File: src/rtl/mux_pkg.sv
`default_nettype none
// ============================================================================
// Module   : mux_pkg
// Purpose  : Shared constants and types for the lane mux/demux pair.
//            LANES     - number of lanes per frame
//            PH_W      - width of the frame phase counter
//            IDLE_BYTE - byte driven in slots that carry no valid data
//            ph_t      - frame phase type (one value per lane slot)
// Revision : 1.0 - initial release
// ============================================================================
package mux_pkg;
  localparam int         LANES     = 4;
  localparam int         PH_W      = 2;
  localparam logic [7:0] IDLE_BYTE = 8'h00;

  typedef logic [PH_W-1:0] ph_t;
endpackage
`default_nettype wire

File: src/rtl/mux_phase_ctr.sv
`default_nettype none
// ============================================================================
// Module   : mux_phase_ctr
// Purpose  : Free-running frame phase counter. Starts at 0 after reset,
//            advances every cycle and wraps after the last lane slot.
// Ports    : cclk       - stream clock
//            reset_L    - asynchronous active-low reset
//            ph         - current lane slot (registered)
//            lane_ready - high in the last slot of the frame; the edge that
//                         closes this cycle is the lane load edge
// Revision : 1.0 - initial release
// ============================================================================
module mux_phase_ctr
  import mux_pkg::*;
(
  input  logic cclk,
  input  logic reset_L,
  output ph_t  ph,
  output logic lane_ready
);

  localparam ph_t c_last_ph = ph_t'(LANES - 1);

  ph_t r_ph;

  always_ff @(posedge cclk or negedge reset_L) begin
    if (!reset_L) begin
      r_ph <= '0;
    end else begin
      r_ph <= ph_t'(r_ph + 1'b1);
    end
  end

  assign ph = r_ph;

  // Pure decode of the counter register: no input ever reaches lane_ready.
  assign lane_ready = (r_ph == c_last_ph);

endmodule
`default_nettype wire

File: src/rtl/mux_l4a1.sv
`default_nettype none
// ============================================================================
// Module   : mux_l4a1
// Purpose  : Four-lane to single-stream byte multiplexer. All four lanes are
//            captured together once per 4-cycle frame and then emitted one
//            lane per cycle in fixed order 0,1,2,3.
// Ports    : cclk          - stream clock
//            reset_L       - asynchronous active-low reset
//            data_in0..3   - lane bytes, sampled at the end of lane_ready
//            valid0..3     - lane byte qualifiers, sampled with the data
//            lane_ready    - high in the cycle whose closing edge samples lanes
//            data_out      - serialized byte (idle byte in invalid slots)
//            valid_out     - qualifier for data_out
//            frame_sync    - high in the cycle data_out carries lane 0
// Build    : MUX_HOLD_LAST_EN - when defined, an invalid slot repeats the
//            last byte that was driven with valid_out high instead of the
//            idle byte. valid_out, frame_sync and timing are unchanged.
// Revision : 1.0 - initial release
// ============================================================================
module mux_l4a1
  import mux_pkg::*;
#(
  parameter int WIDTH = 8
) (
  input  logic             cclk,
  input  logic             reset_L,
  input  logic [WIDTH-1:0] data_in0,
  input  logic [WIDTH-1:0] data_in1,
  input  logic [WIDTH-1:0] data_in2,
  input  logic [WIDTH-1:0] data_in3,
  input  logic             valid0,
  input  logic             valid1,
  input  logic             valid2,
  input  logic             valid3,
  output logic             lane_ready,
  output logic [WIDTH-1:0] data_out,
  output logic             valid_out,
  output logic             frame_sync
);

  ph_t                         w_ph;
  logic [LANES-1:0][WIDTH-1:0] w_lane_data;
  logic [LANES-1:0]            w_lane_valid;
  logic [WIDTH-1:0]            w_slot_data;
  logic                        w_slot_valid;
  logic [WIDTH-1:0]            w_idle_data;

  logic [LANES-1:0][WIDTH-1:0] r_hold;
  logic [LANES-1:0]            r_hvalid;

  mux_phase_ctr u_phase_ctr (
    .cclk       (cclk),
    .reset_L    (reset_L),
    .ph         (w_ph),
    .lane_ready (lane_ready)
  );

  assign w_lane_data  = {data_in3, data_in2, data_in1, data_in0};
  assign w_lane_valid = {valid3, valid2, valid1, valid0};

  // Read side of the hold registers. At the load edge the slot being read is
  // lane 3 of the previous frame; the non-blocking update guarantees that read
  // still sees the old contents.
  assign w_slot_data  = r_hold[w_ph];
  assign w_slot_valid = r_hvalid[w_ph];

`ifdef MUX_HOLD_LAST_EN
  logic [WIDTH-1:0] r_last;

  // Tracks the most recent byte driven with valid_out high.
  always_ff @(posedge cclk or negedge reset_L) begin
    if (!reset_L) begin
      r_last <= '0;
    end else if (w_slot_valid) begin
      r_last <= w_slot_data;
    end
  end

  assign w_idle_data = r_last;
`else
  assign w_idle_data = WIDTH'(IDLE_BYTE);
`endif

  // Capture: all lanes at once, only on the load edge.
  always_ff @(posedge cclk or negedge reset_L) begin
    if (!reset_L) begin
      r_hold   <= '0;
      r_hvalid <= '0;
    end else if (lane_ready) begin
      r_hold   <= w_lane_data;
      r_hvalid <= w_lane_valid;
    end
  end

  // Output slot mux, registered. Invalid lanes still consume their slot.
  always_ff @(posedge cclk or negedge reset_L) begin
    if (!reset_L) begin
      data_out   <= '0;
      valid_out  <= 1'b0;
      frame_sync <= 1'b0;
    end else begin
      valid_out  <= w_slot_valid;
      data_out   <= w_slot_valid ? w_slot_data : w_idle_data;
      frame_sync <= (w_ph == '0);
    end
  end

endmodule
`default_nettype wire

File: config.mk
export PLATFORM = asap7
export DESIGN_NAME = mux_l4a1
export DESIGN_NICKNAME = d
export VERILOG_FILES = /design/src/rtl/mux_pkg.sv /design/src/rtl/mux_phase_ctr.sv /design/src/rtl/mux_l4a1.sv
export SDC_FILE = /design/constraint.sdc
export NUM_CORES = 1
export LEC_CHECK = 0
export BUFFER_PORTS_ARGS = -buffer_cell BUFx2_ASAP7_75t_R
export CORE_UTILIZATION = 50
export CORNER = WC
export CTS_CLUSTER_SIZE = 25
export DETAILED_ROUTE_END_ITERATION = 8
export PLACE_DENSITY = 0.89
export SETUP_SLACK_MARGIN = 5.0
export SYNTH_ARGS = -nofsm -noshare
export SYNTH_HDL_FRONTEND = slang
export SYNTH_SLANG_ARGS = --single-unit
File: constraint.sdc
# times in ps, capacitances in fF
create_clock -name cclk -period 310 [get_ports cclk]
set_input_delay 15.5 -clock cclk [delete_from_list [all_inputs] [get_ports cclk]]
set_output_delay 15.5 -clock cclk [all_outputs]
set_load 3 [all_outputs]
File: asap7_excerpts/config.mk
# From asap7/config.mk (excerpt)
# A value set with ?= is a default, which the design's own settings replace.
export DONT_USE_CELLS          = *x1p*_ASAP7* *xp*_ASAP7*
export DONT_USE_CELLS          += SDF* ICG*
export MIN_ROUTING_LAYER       ?= M2
export MIN_CLK_ROUTING_LAYER   ?= M4
export MAX_ROUTING_LAYER       ?= M7
File: asap7_excerpts/tech.lef
# From asap7/lef/asap7_tech_1x_201209.lef (excerpt)
LAYER M1
  TYPE ROUTING ;
  DIRECTION VERTICAL ;
  PITCH 0.036 ;
  WIDTH 0.018 ;
END M1
LAYER M2
  TYPE ROUTING ;
  DIRECTION HORIZONTAL ;
  WIDTH 0.018 ;
  PITCH 0.045 0.036 ;
END M2
LAYER M3
  TYPE ROUTING ;
  DIRECTION VERTICAL ;
  PITCH 0.036 ;
  WIDTH 0.018 ;
END M3
LAYER M4
  TYPE ROUTING ;
  DIRECTION HORIZONTAL ;
  PITCH 0.048 ;
  WIDTH 0.024 ;
END M4
LAYER M5
  TYPE ROUTING ;
  DIRECTION VERTICAL ;
  PITCH 0.048 ;
  WIDTH 0.024 ;
END M5
LAYER M6
  TYPE ROUTING ;
  DIRECTION HORIZONTAL ;
  PITCH 0.064 ;
  WIDTH 0.032 ;
END M6
LAYER M7
  TYPE ROUTING ;
  DIRECTION VERTICAL ;
  PITCH 0.064 ;
  WIDTH 0.032 ;
  TYPE ROUTING ;
  DIRECTION VERTICAL ;
END M7
# From asap7/lef/asap7sc7p5t_28_R_1x_220121a.lef (excerpt)
SITE asap7sc7p5t
  CLASS CORE ;
  SIZE 0.054 BY 0.270 ;
END asap7sc7p5t
File: asap7_excerpts/setRC.tcl
# From asap7/setRC.tcl (excerpt)
# kohm/um and fF/um, for estimates until the routed wires are extracted.
set_layer_rc -layer M2 -resistance 4.62311E-02 -capacitance 1.84542E-01
set_layer_rc -layer M3 -resistance 3.63251E-02 -capacitance 1.53955E-01
set_layer_rc -layer M4 -resistance 2.03083E-02 -capacitance 1.89434E-01
set_layer_rc -layer M5 -resistance 1.93005E-02 -capacitance 1.71593E-01
set_layer_rc -layer M6 -resistance 1.18619E-02 -capacitance 1.76146E-01
set_layer_rc -layer M7 -resistance 1.25311E-02 -capacitance 1.47030E-01
set_wire_rc -signal -resistance 3.23151E-02 -capacitance 1.73323E-01
set_wire_rc -clock -resistance 5.13971E-02 -capacitance 1.44549E-01
File: asap7_excerpts/cells.lib
/* Parts of the Liberty data used for synthesis and timing (excerpt, values as in the source). It
   holds, for a selection of cell families, the type with the most total area after synthesis of the
   first run. It also covers part of the worst setup path after layout of the first run. Delay
   tables are given for some arcs of that path. All files have the units and conditions of the
   first. Everything else is left out. */
/* asap7/lib/NLDM/asap7sc7p5t_AO_RVT_SS_nldm_211120.lib.gz */
library (asap7sc7p5t_AO_RVT_SS_nldm_211120) {
  delay_model : table_lookup;
  capacitive_load_unit (1,ff);
  leakage_power_unit : "1pW";
  time_unit : "1ps";
  voltage_unit : "1V";
  nom_temperature : 100;
  nom_voltage : 0.63;
  operating_conditions (PVT_0P63V_100C) {
    process : 1;
    temperature : 100;
    voltage : 0.63;
  }
  cell (AO211x2_ASAP7_75t_R) {
    area : 0.23328;
    leakage_power () {
      value : 2513.79;
    }
    pin (Y) {
      direction : output;
      function : "(A1 * A2) + (B) + (C)";
    }
    pin (A1) {
      direction : input;
      capacitance : 0.843544;
      rise_capacitance : 0.834482;
      fall_capacitance : 0.843544;
    }
    pin (A2) {
      direction : input;
      capacitance : 0.793978;
      rise_capacitance : 0.789468;
      fall_capacitance : 0.793978;
    }
    pin (B) {
      direction : input;
      capacitance : 0.768002;
      rise_capacitance : 0.759513;
      fall_capacitance : 0.768002;
    }
    pin (C) {
      direction : input;
      capacitance : 0.807729;
      rise_capacitance : 0.807729;
      fall_capacitance : 0.805662;
    }
  }
}
/* asap7/lib/NLDM/asap7sc7p5t_INVBUF_RVT_SS_nldm_220122.lib.gz */
library (asap7sc7p5t_INVBUF_RVT_SS_nldm_211120) {
  lu_table_template (delay_template_7x7_x1) {
    variable_1 : input_net_transition;
    variable_2 : total_output_net_capacitance;
  }
  cell (BUFx12f_ASAP7_75t_R) {
    area : 0.26244;
    leakage_power () {
      value : 11315.4;
    }
    pin (Y) {
      direction : output;
      function : "A";
    }
    pin (A) {
      direction : input;
      capacitance : 2.17579;
      rise_capacitance : 2.17579;
      fall_capacitance : 2.17482;
    }
  }
  cell (BUFx6f_ASAP7_75t_R) {
    area : 0.1458;
    pin (Y) {
      direction : output;
      function : "A";
      timing () {
        related_pin : "A";
        timing_sense : positive_unate;
        timing_type : combinational;
        cell_rise (delay_template_7x7_x1) {
          index_1 ("5, 10, 20, 40, 80, 160, 320");
          index_2 ("2.88, 5.76, 11.52, 23.04, 46.08, 92.16, 184.32");
          values ( \
            "20.5335, 24.3213, 31.0418, 43.7513, 68.6791, 118.332, 217.476", \
            "22.4354, 26.2877, 32.9521, 45.683, 70.6435, 120.283, 219.439", \
            "26.0903, 29.8465, 36.5101, 49.2132, 74.2049, 123.891, 223.056", \
            "32.6793, 36.4116, 43.1712, 55.8653, 80.8319, 130.511, 229.672", \
            "41.9632, 45.89, 52.7456, 65.4894, 90.5078, 140.126, 239.295", \
            "55.0518, 59.2984, 66.3618, 79.146, 104.113, 153.693, 252.871", \
            "72.2747, 77.3622, 84.9622, 97.9026, 122.668, 172.183, 271.924" \
          );
        }
      }
    }
    pin (A) {
      direction : input;
      capacitance : 1.11924;
      rise_capacitance : 1.11924;
      fall_capacitance : 1.11802;
    }
  }
  cell (INVx5_ASAP7_75t_R) {
    area : 0.10206;
    pin (Y) {
      direction : output;
      function : "!A";
      timing () {
        related_pin : "A";
        timing_sense : negative_unate;
        timing_type : combinational;
        cell_rise (delay_template_7x7_x1) {
          index_1 ("5, 10, 20, 40, 80, 160, 320");
          index_2 ("2.88, 5.76, 11.52, 23.04, 46.08, 92.16, 184.32");
          values ( \
            "8.48617, 12.2822, 19.7657, 34.6214, 64.2937, 123.597, 242.201", \
            "10.3228, 14.1509, 21.6725, 36.5562, 66.137, 125.466, 244.05", \
            "13.4587, 17.7258, 25.2157, 40.1894, 69.843, 129.059, 247.529", \
            "17.801, 23.7823, 32.7771, 47.6376, 77.2827, 136.325, 254.729", \
            "23.2695, 31.507, 44.2359, 62.6353, 92.5833, 151.571, 269.8", \
            "30.2474, 41.8198, 59.3454, 85.1496, 122.297, 182.295, 300.25", \
            "38.8536, 54.6634, 78.8893, 114.797, 166.314, 241.941, 361.648" \
          );
        }
      }
    }
    pin (A) {
      direction : input;
      capacitance : 2.69779;
      rise_capacitance : 2.69779;
      fall_capacitance : 2.69494;
    }
  }
}
/* asap7/lib/NLDM/asap7sc7p5t_SEQ_RVT_SS_nldm_220123.lib */
library (asap7sc7p5t_SEQ_RVT_SS_nldm_220123) {
  lu_table_template (delay_template_7x7) {
    variable_1 : input_net_transition;
    variable_2 : total_output_net_capacitance;
  }
  cell (DFFASRHQNx1_ASAP7_75t_R) {
    area : 0.37908;
    leakage_power () {
      value : 4004.39;
    }
    pin (QN) {
      direction : output;
      function : "IQN";
      timing () {
        related_pin : "CLK";
        timing_sense : non_unate;
        timing_type : rising_edge;
        cell_fall (delay_template_7x7) {
          index_1 ("5, 10, 20, 40, 80, 160, 320");
          index_2 ("0.72, 1.44, 2.88, 5.76, 11.52, 23.04, 46.08");
          values ( \
            "80.3453, 89.6984, 103.894, 124.444, 157.11, 215.258, 327.35", \
            "82.1774, 91.5516, 105.75, 126.286, 158.988, 217.08, 329.112", \
            "85.879, 95.2297, 109.433, 129.978, 162.66, 220.817, 332.963", \
            "92.7843, 102.134, 116.347, 136.878, 169.595, 227.733, 339.94", \
            "103.8, 113.186, 127.4, 147.952, 180.674, 238.76, 350.848", \
            "119.48, 128.851, 143.06, 163.615, 196.357, 254.443, 366.515", \
            "141.763, 151.05, 165.217, 185.76, 218.484, 276.574, 388.898" \
          );
        }
      }
    }
    pin (CLK) {
      direction : input;
      capacitance : 0.433982;
      rise_capacitance : 0.433982;
      fall_capacitance : 0.433396;
    }
    pin (D) {
      direction : input;
      capacitance : 0.527811;
      rise_capacitance : 0.527811;
      fall_capacitance : 0.521693;
    }
    pin (RESETN) {
      direction : input;
      capacitance : 0.704025;
      rise_capacitance : 0.704025;
      fall_capacitance : 0.701066;
    }
    pin (SETN) {
      direction : input;
      capacitance : 1.02641;
      rise_capacitance : 1.02641;
      fall_capacitance : 1.0259;
    }
    ff (IQN,IQNN) {
      clear : "!SETN";
      clocked_on : "CLK";
      next_state : "!D";
      preset : "!RESETN";
    }
  }
}
/* asap7/lib/NLDM/asap7sc7p5t_SIMPLE_RVT_SS_nldm_211120.lib.gz */
library (asap7sc7p5t_SIMPLE_RVT_SS_nldm_211120) {
  cell (AND2x2_ASAP7_75t_R) {
    area : 0.08748;
    leakage_power () {
      value : 2258.46;
    }
    pin (Y) {
      direction : output;
      function : "(A * B)";
    }
    pin (A) {
      direction : input;
      capacitance : 0.447496;
      rise_capacitance : 0.447496;
      fall_capacitance : 0.437154;
    }
    pin (B) {
      direction : input;
      capacitance : 0.490388;
      rise_capacitance : 0.489888;
      fall_capacitance : 0.490388;
    }
  }
  cell (NOR2x1_ASAP7_75t_R) {
    area : 0.08748;
    leakage_power () {
      value : 1352.53;
    }
    pin (Y) {
      direction : output;
      function : "(!A * !B)";
    }
    pin (A) {
      direction : input;
      capacitance : 0.940205;
      rise_capacitance : 0.913092;
      fall_capacitance : 0.940205;
    }
    pin (B) {
      direction : input;
      capacitance : 0.955654;
      rise_capacitance : 0.955654;
      fall_capacitance : 0.953931;
    }
  }
}
The excerpt's cells in the synthesized netlist of the first run:

Cells by type
* DFFASRHQNx1: number 48, area of all instances 18.196 um2
* AO211x2: number 18, area of all instances 4.199 um2
* NOR2x1: number 32, area of all instances 2.799 um2
* AND2x2: number 19, area of all instances 1.662 um2
* BUFx12f: number 3, area of all instances 0.787 um2
* BUFx6f: number 2, area of all instances 0.292 um2
* other types (13): number 74, area of all instances 6.765 um2
* all cells: number 196, area of all instances 34.700 um2

Cell delays on the worst setup path of the routed design of the first run:

Loads are pin plus wire capacitance. Wire resistance can move a delay away from a plain table lookup.

* kind: reg-to-output
* launch clock arrival: 84.1 ps

Arc by arc
* DFFASRHQNx1: timing arc CLK->QN, transitions rise->fall, input wire delay 0.0 ps, input transition 64.3 ps, fanout 3, output load 2.05 fF, cell delay 114.8 ps
* OR2x2: timing arc A->Y, transitions fall->fall, input wire delay 0.1 ps, input transition 52.1 ps, fanout 2, output load 3.58 fF, cell delay 53.9 ps
* INVx5: timing arc A->Y, transitions fall->rise, input wire delay 0.4 ps, input transition 29.4 ps, fanout 4, output load 5.22 fF, cell delay 19.3 ps
* BUFx6f: timing arc A->Y, transitions rise->rise, input wire delay 1.0 ps, input transition 23.9 ps, fanout 1, output load 3.35 fF, cell delay 27.8 ps

* arrival: 301.8 ps
* required time: 294.5 ps
* path slack: -7.3 ps

==> results.tsv, run 1 <==
metric	value	unit
status	complete, but fails checks	
failing checks	setup timing	
Worst R2R Start	u_phase_ctr.ph[0]	
HPWL after DPL	438.6	microns
Reg-to-Reg End	r_hold[10]	
critical path peak fanout	4	
M4 wire len	72	microns
Hold WS	3.701	ps
syn avg cell area	0.1770	sq um
Pint	0.0001717	W
Fin. Hold Viols	0	
Primary FF master, synth	DFFASRHQNx1	
Max VDD drop	1927	uV
Rel. slew slack	66.73	%
Yosys reg bits	48	
CP Capture Type	output port	
final setup violation count	24	
GRT overflow	0	
RSZ-0062 raised after global routing	yes	
Syn Std Cell Area	34.70	sq um
final clock skew	9.944	ps
global-route wire length before repair	1272	microns
Starting Density	51.85	%
Die H	10.33	microns
Boundary Pins	49	
Comb power frac	19.2	%
Total Routing Usage GR	9.283	%
Clk pwr share	29.8	%
DIE AREA	106.7	sq um
FILL cells	247	
routed via count	2723	
DRC	0	
number of H-tree levels	2	
Reg2Reg Depth	6	
TritonCTS clock tree	done	
Max clock buf depth	2	
Final #Nets	436	
vias in the first global route	2717	
Core Area	66.92	sq um
commonest non-fill, non-tap cell in the layout	BUFx2	
crit path DAT	302	ps
largest net degree at the start of global routing	37	
Yosys warnings	1	
critical path's slowest cell	DFFASRHQNx1	
CTS Root Cell	BUFx2	
Skew-Pair Late Insertion Delay	86	ps
critical path type	register to output port	
crit share post-route	102.4	%
sequential share of power	50.9	%
total negative slack	-61.15	ps
Slew @ Worst Pin	106.5	ps
DRT iter0 DRCs	54	
fin area	51.12	sq um
Crit. Startpoint	u_phase_ctr.ph[0]	
final WL	815	microns
maximum clock rate	3.152	GHz
Post-Syn Instances	196	
antenna-violating nets left	0	
wl on M2	268	microns
clock slew at reported path FFs	68	ps
fraction of final layout cells sized beyond drive strength 1	58.90	%
most frequent cells in the layout	BUFx2 (144), DFFASRHQNx1 (48), TIEHIx1 (48)	
IO Port Bufs	48	
hold path startpoint	data_in2[2]	
chip width	10.33	microns
critical path cell sequence	OR2x2, INVx5, BUFx6f	
Final min period	317.3	ps
WP data required	295	ps
Unique masters post-synth	19	
Net Switching	0.00006941	W
Detailed Routing Iterations Pass 1	4	
sequential area share after synthesis	52.44	%
type of the tightest min-delay check	input port to register	
leak pwr	575.6	nW
reg2reg setup slack	-7	ps
clock sink total	48	
switching share of power	28.72	%
WHS Path Cells	4	
Num CTS Buffers	5	
DR WL M3	426	microns
Pwr per Cell Area	4728	nW/um^2
routed len/inst	1.776	microns
ANT cells	0	
Worst Setup Start Kind	register	
DP Area	41.71	sq um
Critical Path Max Stage Delay	115	ps
Max-Cap Viols	0	
pre-CTS WS	0.2544	ps
Area Growth Syn to Fin	47.31	%
gp weighted congestion	0.5265	
std cell rows	30	
ys async rst share	100.0	%
DR vias/cell	5.932	
WHS Endpoint	r_hold[18]	
setup ws final	-7.297	ps
Final Max Tran Viols	0	
==> worst max path at each step <==
stage	end	slack [ps]	cells after the start
floorplan	r_hold[24]	-15	7
global placement	data_out[2]	7	4
detailed placement	data_out[2]	0.3	4
CTS	data_out[2]	-3	4
global route	lane_ready	-18	3
finish	lane_ready	-7	3
==> layer usage <==
metal	GRT usage, %	up-vias	share of wire (%)
M6	0	0	0
M5	4.439	0	5.8
M2	18.89	1483	33
M3	19.08	187	52
M4	2.957	44	8.8
M1	-	1009	-
M7	0	-	0
==> per-stage QoR <==
step / power (W) / util [%] / std cells
final: 0.0002417 / 76.38 / 459
after global routing: 0.0002472 / 76.38 / 459
after CTS: 0.0002372 / 74.97 / 450
after detailed placement: 0.0001564 / 62.33 / 350
after global placement: 0.0001559 / 62.33 / 350
after floorplan: 0.0001441 / - / 243
==> state kept, by name (all words and copies together) (netlist names) <==
| signal | flops |
|---|---|
| data_out | 8 |
| frame_sync | 1 |
| u_phase_ctr.ph | 2 |
| r_hold | 32 |
| r_hvalid | 4 |
| valid_out | 1 |
==> power by group through the flow <==
stage / combinational, W / clock, W / sequential (W)
4_1_cts: 0.0000436 / 0.0000708 / 0.000123
3_3_place_gp: 0.0000300 / 0 / 0.000126
6_report: 0.0000465 / 0.0000721 / 0.000123
5_1_grt: 0.0000487 / 0.0000750 / 0.000123
3_5_place_dp: 0.0000305 / 0 / 0.000126
2_1_floorplan: 0.0000193 / 0 / 0.000125
==> layout make-up <==
class / count / area [sq um] / area share [%]
multi-input combinational: 122 / 14.59 / 28.55
clock buffer: 7 / 0.6415 / 1.255
tap: 60 / 1.750 / 3.423
timing repair buffer: 160 / 13.09 / 25.61
inverter: 13 / 0.6707 / 1.312
tie: 48 / 2.100 / 4.107
sequential: 48 / 18.20 / 35.60
clock inverter: 1 / 0.07290 / 0.1426
==> cell usage after synthesis, types with 4 or more instances <==
master	n	area, sq um
AO21x1	12	1.050
AND2x2	19	1.662
DFFASRHQNx1	48	18.20
AO21x2	20	2.041
AO211x2	18	4.199
AOI22x1	8	1.166
OA21x2	4	0.4082
BUFx3	6	0.5249
INVx1	11	0.4811
NAND2x1	5	0.4374
NOR2x1	32	2.799
==> critical path: cells and delay by family, from the launching register on <==
| kind | cells | cell delay (ps) |
|---|---|---|
| AND/OR/NAND/NOR | 1 | 54 |
| flip-flops | 1 | 115 |
| buffers and inverters | 2 | 47 |
==> repair_timing <==
action / in CTS / in global routing
setup endpoints to repair: 29 / 42
pin swaps: 5 / 1
gates resized for setup: 30 / 5
setup buffers: 6 / 0
hold endpoints to repair: 48 / 9
hold buffers: 79 / 9
gates cloned: 8 / 0
==> logic make-up after synthesis <==
group,count (synthesis),share of synthesized area [%]
flip-flops,48,52.44
XOR/XNOR,1,0.4622
buffers and inverters,27,7.059
other,1,0.1261
AND/OR/NAND/NOR,57,14.37
AO/OA/AOI/OAI,62,25.55
(Power assumes the default switching activity.)
==> inputs of run 2 (changes only) <==
BUFFER_PORTS_ARGS = not set   (was -buffer_cell BUFx2_ASAP7_75t_R)
DONT_BUFFER_PORTS = 1   (was not set)
PLACE_DENSITY = 0.82   (was 0.89)
SETUP_SLACK_MARGIN = not set   (was 5.0)
==> run 2 against run 1 <==
- the run still ends with setup timing unresolved
- clock power rose by 3.9%
- sequential power barely moved
- total power rose by 0.12%
- critical path depth did not move
- non-clock buffer count fell by 24
- final cell count fell by 5.2%
- cell area fell by 3.5%
- clock skew fell by 2.1 ps
- via count fell by 6.8%
- worst setup slack got worse by 11 ps
==> results.tsv, run 2 (synthesis gave the netlist of run 1 again) <==
metric	value	unit	change
status	complete, but fails checks		
failing checks	setup timing		
Starting Density	51.85	%	unchanged
vias in the first global route	2426		-11%
top register by number of flip-flops	r_hold		
Skew-Pair Late Insertion Delay	83	ps	-3 ps
antenna-violating nets left	0		unchanged
TritonCTS clock tree	done		
final WL	744	microns	-8.7%
total negative slack	-176.4	ps	-115.3 ps
Pwr per Cell Area	4903	nW/um^2	+3.7%
Tot Pwr	0.0002420	W	+0.12%
global-route wire length before repair	1165	microns	-8.4%
critical path type	register to output port		
largest net degree at the start of global routing	49		+32%
clock slew at reported path FFs	63	ps	-5 ps
Rel. slew slack	62.62	%	-4.1 points
std cell rows	30		unchanged
RSZ-0062 raised after global routing	yes		
Boundary Pins	49		unchanged
Core Area	66.92	sq um	unchanged
combined area of the multi-input logic cells	14.83	sq um	+1.6%
Die H	10.33	microns	unchanged
IO Port Bufs	0		-100%
max reg flops	32		unchanged
Total Routing Usage GR	8.443	%	-0.84 points
Critical Path Max Stage Delay	117	ps	+2 ps
DRC	0		unchanged
chip width	10.33	microns	unchanged
clock sink total	48		unchanged
DIE AREA	106.7	sq um	unchanged
WP data required	295	ps	about the same
fin area	49.35	sq um	-3.5%
crit share post-route	105.9	%	+3.6 points
final setup violation count	32		+33%
Hold WS	5.103	ps	+1.402 ps
Final #Nets	412		-5.5%
critical path's slowest cell	DFFASRHQNx1		
fraction of final layout cells sized beyond drive strength 1	56.27	%	-2.6 points
maximum clock rate	3.046	GHz	-3.4%
CTS Root Cell	BUFx2		
setup ws final	-18.31	ps	-11.01 ps
Clk pwr share	30.9	%	+1.1 points
Sequential Area	18.20	sq um	unchanged
most frequent cells in the layout	BUFx2 (126), DFFASRHQNx1 (48), TIEHIx1 (48)		
critical path cell sequence	OR2x2, INVx4, BUFx12f		
DR vias/cell	5.837		-1.6%
routed via count	2539		-6.8%
Pint	0.0001739	W	+1.3%
Num CTS Buffers	5		unchanged
reg2reg setup slack	-12	ps	-6 ps
type of the tightest min-delay check	input port to register		
Detailed Routing Iterations Pass 1	4		unchanged
HPWL after DPL	410.9	microns	-6.3%
Worst Setup Start Kind	register		
DP Area	37.95	sq um	-9.0%
critical path peak fanout	6		+2
routed len/inst	1.710	microns	-3.7%
largest registers	r_hold (32), data_out (8), r_hvalid (4)		
ANT cells	0		unchanged
Max-Cap Viols	0		unchanged
gp weighted congestion	0.5391		+2.4%
crit path DAT	313	ps	+11 ps
commonest non-fill, non-tap cell in the layout	BUFx2		
final clock skew	7.893	ps	-2.051 ps
Final Max Tran Viols	0		unchanged
GRT overflow	0		unchanged
Max VDD drop	2221	uV	+15%
Comb power frac	18.2	%	-1.0 points
DRT iter0 DRCs	29		-46%
CP Capture Type	output port		
Fin. Hold Viols	0		unchanged
Net Switching	0.00006756	W	-2.7%
Max clock buf depth	2		unchanged
leak pwr	529.5	nW	-8.0%
Area Growth Syn to Fin	42.23	%	
number of H-tree levels	2		unchanged
Slew @ Worst Pin	119.6	ps	+13.17 ps
Final min period	328.3	ps	+11.01 ps
switching share of power	27.92	%	-0.80 points
sequential share of power	50.9	%	about the same
FILL cells	257		+4.0%
-- run 2: final timing paths --
kind / startpoint / endpoint / depth (start not counted)
max in group asynchronous: reset_L / data_out[1] / 5
min in group asynchronous: reset_L / r_hold[15] / 5
worst max-delay path: u_phase_ctr.ph[1] / lane_ready / 3
worst min register to register: r_hold[2] / r_hold[2] / 2
worst max register to register: u_phase_ctr.ph[1] / r_hold[0] / 5
worst min-delay path: data_in1[5] / r_hold[13] / 4
-- run 2: through the flow --
step,utilization (%),cells,setup WS (ps)
floorplan,-,243,-15.18
global placement,56.71,301,5.275
detailed placement,56.71,301,2.387
CTS,70.72,416,-9.521
global route,73.75,435,-29.16
finish,73.75,435,-18.31
-- run 2: layout make-up --
class,instances,area share [%]
Tie cell,48,4.254
Clock buffer,7,1.448
Inverter,13,1.329
Timing Repair Buffer,136,22.36
Clock inverter,1,0.1477
Sequential cell,48,36.87
Multi-Input combinational cell,122,30.04
Tap cell,60,3.545
-- run 2: routing by layer --
layer	vias to the layer above	GRT usage, %	wire length [microns]
M4	29	2.096	64
M1	961	-	-
M7	-	0	0
M3	189	17.90	386
M2	1360	17.72	254
M5	0	3.310	39
M6	0	0	0
-- run 2: power groups by stage --
stage / Combinational [W] / Sequential [W] / Clock (W)
finish: 0.0000440 / 0.000123 / 0.0000749
global route: 0.0000463 / 0.000123 / 0.0000786
CTS: 0.0000398 / 0.000123 / 0.0000753
detailed placement: 0.0000198 / 0.000126 / 0
global placement: 0.0000194 / 0.000126 / 0
floorplan: 0.0000193 / 0.000125 / 0
-- run 2: timing repair --
action / 4_1_cts / 5_1_grt
hold buffers: 101 / 18
endpoints found under the hold margin: 84 / 12
setup buffers: 2 / 1
cloned: 4 / 0
setup endpoints to repair: 10 / 38
pin swaps: 1 / 3
-- run 2: worst max-delay path: cells and delay by family (launching register included) --
family | cells | cell delay [ps]
buffers and inverters | 2 | 56
DFF | 1 | 117
and+or+nand+nor | 1 | 55
==> inputs of run 3 (changes only) <==
HOLD_SLACK_MARGIN = 3.0   (was not set)
SYNTH_HIERARCHICAL = 1   (was not set)
SYNTH_MINIMUM_KEEP_SIZE = 0   (was not set)
==> run 3 against run 2 <==
- the flow still finishes with violations (setup timing)
- worst hold slack improved by 1.8 ps
- first-iteration DRC count rose by 31%
- routed wire length rose by 12%
- synthesized cell count rose by 1.5%
- total power fell by 4.4%
- cell area rose by 7.2%
- count of clock-buffer cells in the layout fell by 2
- sequential power barely moved
- register-to-register slack got worse by 20 ps
==> results.tsv, run 3 <==
metric	value	unit	change
critical path's slowest cell	DFFASRHQNx1		
WHS Path Cells	4		unchanged
WHS Endpoint	r_hold[31]		
hold path startpoint	data_in3[7]		
Final #Nets	454		+10%
max reg flops	32		unchanged
HPWL after DPL	417.6	microns	+1.6%
Reg2Reg Depth	6		+1
Syn Std Cell Area	34.39	sq um	-0.88%
Comb power frac	21.1	%	+2.9 points
Fin. Hold Viols	0		unchanged
Max-Cap Viols	0		unchanged
DRC	0		unchanged
DR vias/cell	5.782		-0.95%
type of the tightest min-delay check	input port to register		
largest net degree at the start of global routing	49		unchanged
combined area of the multi-input logic cells	14.52	sq um	-2.1%
Core Area	66.92	sq um	unchanged
most frequent cells in the layout	BUFx2 (156), DFFASRHQNx1 (48), TIEHIx1 (48)		
setup ws final	-32.48	ps	-14.17 ps
Boundary Pins	49		unchanged
sequential area share after synthesis	52.90	%	+0.47 points
Worst Setup Start Kind	register		
Post-Syn Instances	199		+1.5%
Skew-Pair Late Insertion Delay	86	ps	+2 ps
antenna-violating nets left	0		unchanged
top-count cell post-synth	DFFASRHQNx1		
Primary FF master, synth	DFFASRHQNx1		
Num CTS Buffers	5		unchanged
post-synthesis compound-gate area fraction	24.84	%	-0.71 points
switching share of power	30.14	%	+2.2 points
WP buf/inv	3		+1
final setup violation count	45		+41%
failing checks	setup timing		
status	complete, but fails checks		
xor and xnor area share after synthesis	0.5087	%	+0.047 points
Unique masters post-synth	19		unchanged
Max clock buf depth	2		unchanged
sequential share of power	53.1	%	+2.2 points
DRT iter0 DRCs	38		+31%
Slew @ Worst Pin	119.4	ps	-0.2684 ps
Detailed Routing Iterations Pass 1	4		unchanged
reg2reg setup slack	-32	ps	-20 ps
crit share post-route	110.5	%	+4.6 points
gp weighted congestion	0.5382		-0.17%
WP data required	367	ps	+73 ps
Final Max Tran Viols	0		unchanged
ys async rst share	100.0	%	unchanged
commonest non-fill, non-tap cell in the layout	BUFx2		
routed len/inst	1.752	microns	+2.4%
number of H-tree levels	2		unchanged
adder-cell share of the synthesized area	0	%	unchanged
Sequential Area	18.20	sq um	unchanged
critical path peak fanout	19		+13
clock sink total	48		unchanged
synth cell count leaders	DFFASRHQNx1 (48), NOR2x1 (36), AO21x1 (34)		
Rel. slew slack	62.70	%	+0.084 points
crit path DAT	400	ps	+87 ps
Pwr per Cell Area	4374	nW/um^2	-11%
total negative slack	-681.3	ps	-504.9 ps
chip width	10.29	microns	-0.36%
vias in the first global route	2426		unchanged
Max VDD drop	1556	uV	-30%
Tot Pwr	0.0002314	W	-4.4%
Net Switching	0.00006976	W	+3.3%
Pint	0.0001610	W	-7.4%
Area Growth Syn to Fin	53.84	%	
clock slew at reported path FFs	65	ps	+2 ps
simple logic cell fraction of the synthesized area	15.01	%	+0.64 points
fin util	79.06	%	+5.3 points
top post-synthesis cells by area	DFFASRHQNx1 (53%), AO211x2 (12%), NOR2x1 (9.2%)		
syn avg cell area	0.1728	sq um	-2.4%
Worst R2R Start	u_phase_ctr/ph[0]		
global-route wire length before repair	1130	microns	-3.0%
Yosys warnings	33		+32
top register by number of flip-flops	r_hold		
final WL	834	microns	+12%
std cell rows	30		unchanged
TritonCTS clock tree	done		
IO Port Bufs	0		unchanged
RSZ-0062 raised after global routing	yes		
Clk pwr share	25.8	%	-5.1 points
fin area	52.91	sq um	+7.2%
routed via count	2752		+8.4%
Final min period	342.5	ps	+14.17 ps
critical path cell sequence	BUFx6f, NOR2x2, BUFx2, BUFx16f, NOR2x1, AO21x1		
top cell family by delay on the critical path	buffers and inverters		
largest registers	r_hold (32), data_out (8), r_hvalid (4)		
largest family of logic cells by synthesized area	compound AO/OA/AOI/OAI gates		
CTS Root Cell	BUFx2		
fraction of final layout cells sized beyond drive strength 1	55.53	%	-0.74 points
Critical Path Max Stage Delay	108	ps	-9 ps
ANT cells	0		unchanged
Reg-to-Reg End	r_hold[19]		
GRT overflow	0		unchanged
CP Capture Type	register		
leak pwr	623.8	nW	+18%
maximum clock rate	2.920	GHz	-4.1%
Starting Density	51.39	%	-0.46 points
Total Routing Usage GR	8.234	%	-0.21 points
Die H	10.29	microns	-0.36%
final clock skew	10.11	ps	+2.216 ps
FILL cells	264		+2.7%
dominant cell type by area after synthesis	DFFASRHQNx1		
Yosys reg bits	48		unchanged
top-area cell type share of the netlist area	52.90	%	+0.47 points
critical path type	register to register		
DIE AREA	105.9	sq um	-0.72%
DP Area	38.55	sq um	+1.6%
-- run 3: changes by cell type in the layout (fill, tap and decap cells not counted), sizes merged --
cell   before  now
AND2       19   18
OR2         1    0
AO21       32   34
NAND2       5    3
NOR2       32   36
OA21        4    2
INV        14   17
BUF       143  181
-- run 3: worst max path at each step --
stage,from,to,slack (ps),cells after the start
3_3_place_gp,u_phase_ctr/ph[1],data_out[0],0.4,5
3_5_place_dp,u_phase_ctr/ph[1],r_hold[1],-3,5
2_1_floorplan,u_phase_ctr/ph[0],r_hold[24],-22,6
5_1_grt,u_phase_ctr/ph[0],lane_ready,-41,5
6_report,u_phase_ctr/ph[0],r_hold[19],-32,6
4_1_cts,u_phase_ctr/ph[0],lane_ready,-29,5
-- run 3: repair_timing --
item                                   CTS  global route
setup buffers                            5             2
endpoints found under the hold margin   84            36
setup endpoints to repair               42            45
cloned                                   2             2
hold buffers                           101            47
-- run 3: layout make-up --
class | instances | area share, %
Sequential cell | 48 | 34.39
Tap cell | 60 | 3.307
Inverter | 15 | 1.626
Multi-Input combinational cell | 122 | 27.45
Tie cell | 48 | 3.968
Timing Repair Buffer | 176 | 28.30
Clock buffer | 5 | 0.6889
Clock inverter | 2 | 0.2756
-- run 3: cells by family after synthesis --
| kind of cell | count (synthesis) |
|---|---|
| simple gates | 57 |
| flops | 48 |
| other cells | 2 |
| compound gates | 62 |
| xor+xnor | 1 |
| buf+inv | 29 |
-- run 3: power groups by stage --
stage	Sequential [W]	Combinational, W	Clock, W
floorplan	0.000125	0.0000188	0
finish	0.000123	0.0000489	0.0000597
CTS	0.000122	0.0000394	0.0000590
detailed placement	0.000126	0.0000192	0
global placement	0.000126	0.0000189	0
global route	0.000123	0.0000513	0.0000634
-- run 3: through the flow --
step | hold WS [ps] | setup slack [ps] | instances
final | 6.917 | -32.48 | 476
after global routing | 1.980 | -40.97 | 476
after CTS | -48.59 | -28.80 | 425
after detailed placement | -10.79 | -3.380 | 310
after global placement | -10.87 | 0.4345 | 310
after floorplan | -12.75 | -21.76 | 245
-- run 3: worst min-delay path, delay by kind of cell --
family / cells / cell delay, ps
AOI/OAI and AO/OA: 1 / 34
buffers and inverters: 3 / 76
-- run 3: per-layer routing --
metal  vias to the layer above  global-route usage [%]  wire, microns
M3                         209                   17.15            447
M1                        1043                       -              -
M2                        1467                   17.21            260
M4                          33                   2.769             89
M6                           0                       0              0
M7                           -                       0              0
M5                           0                   3.076             36
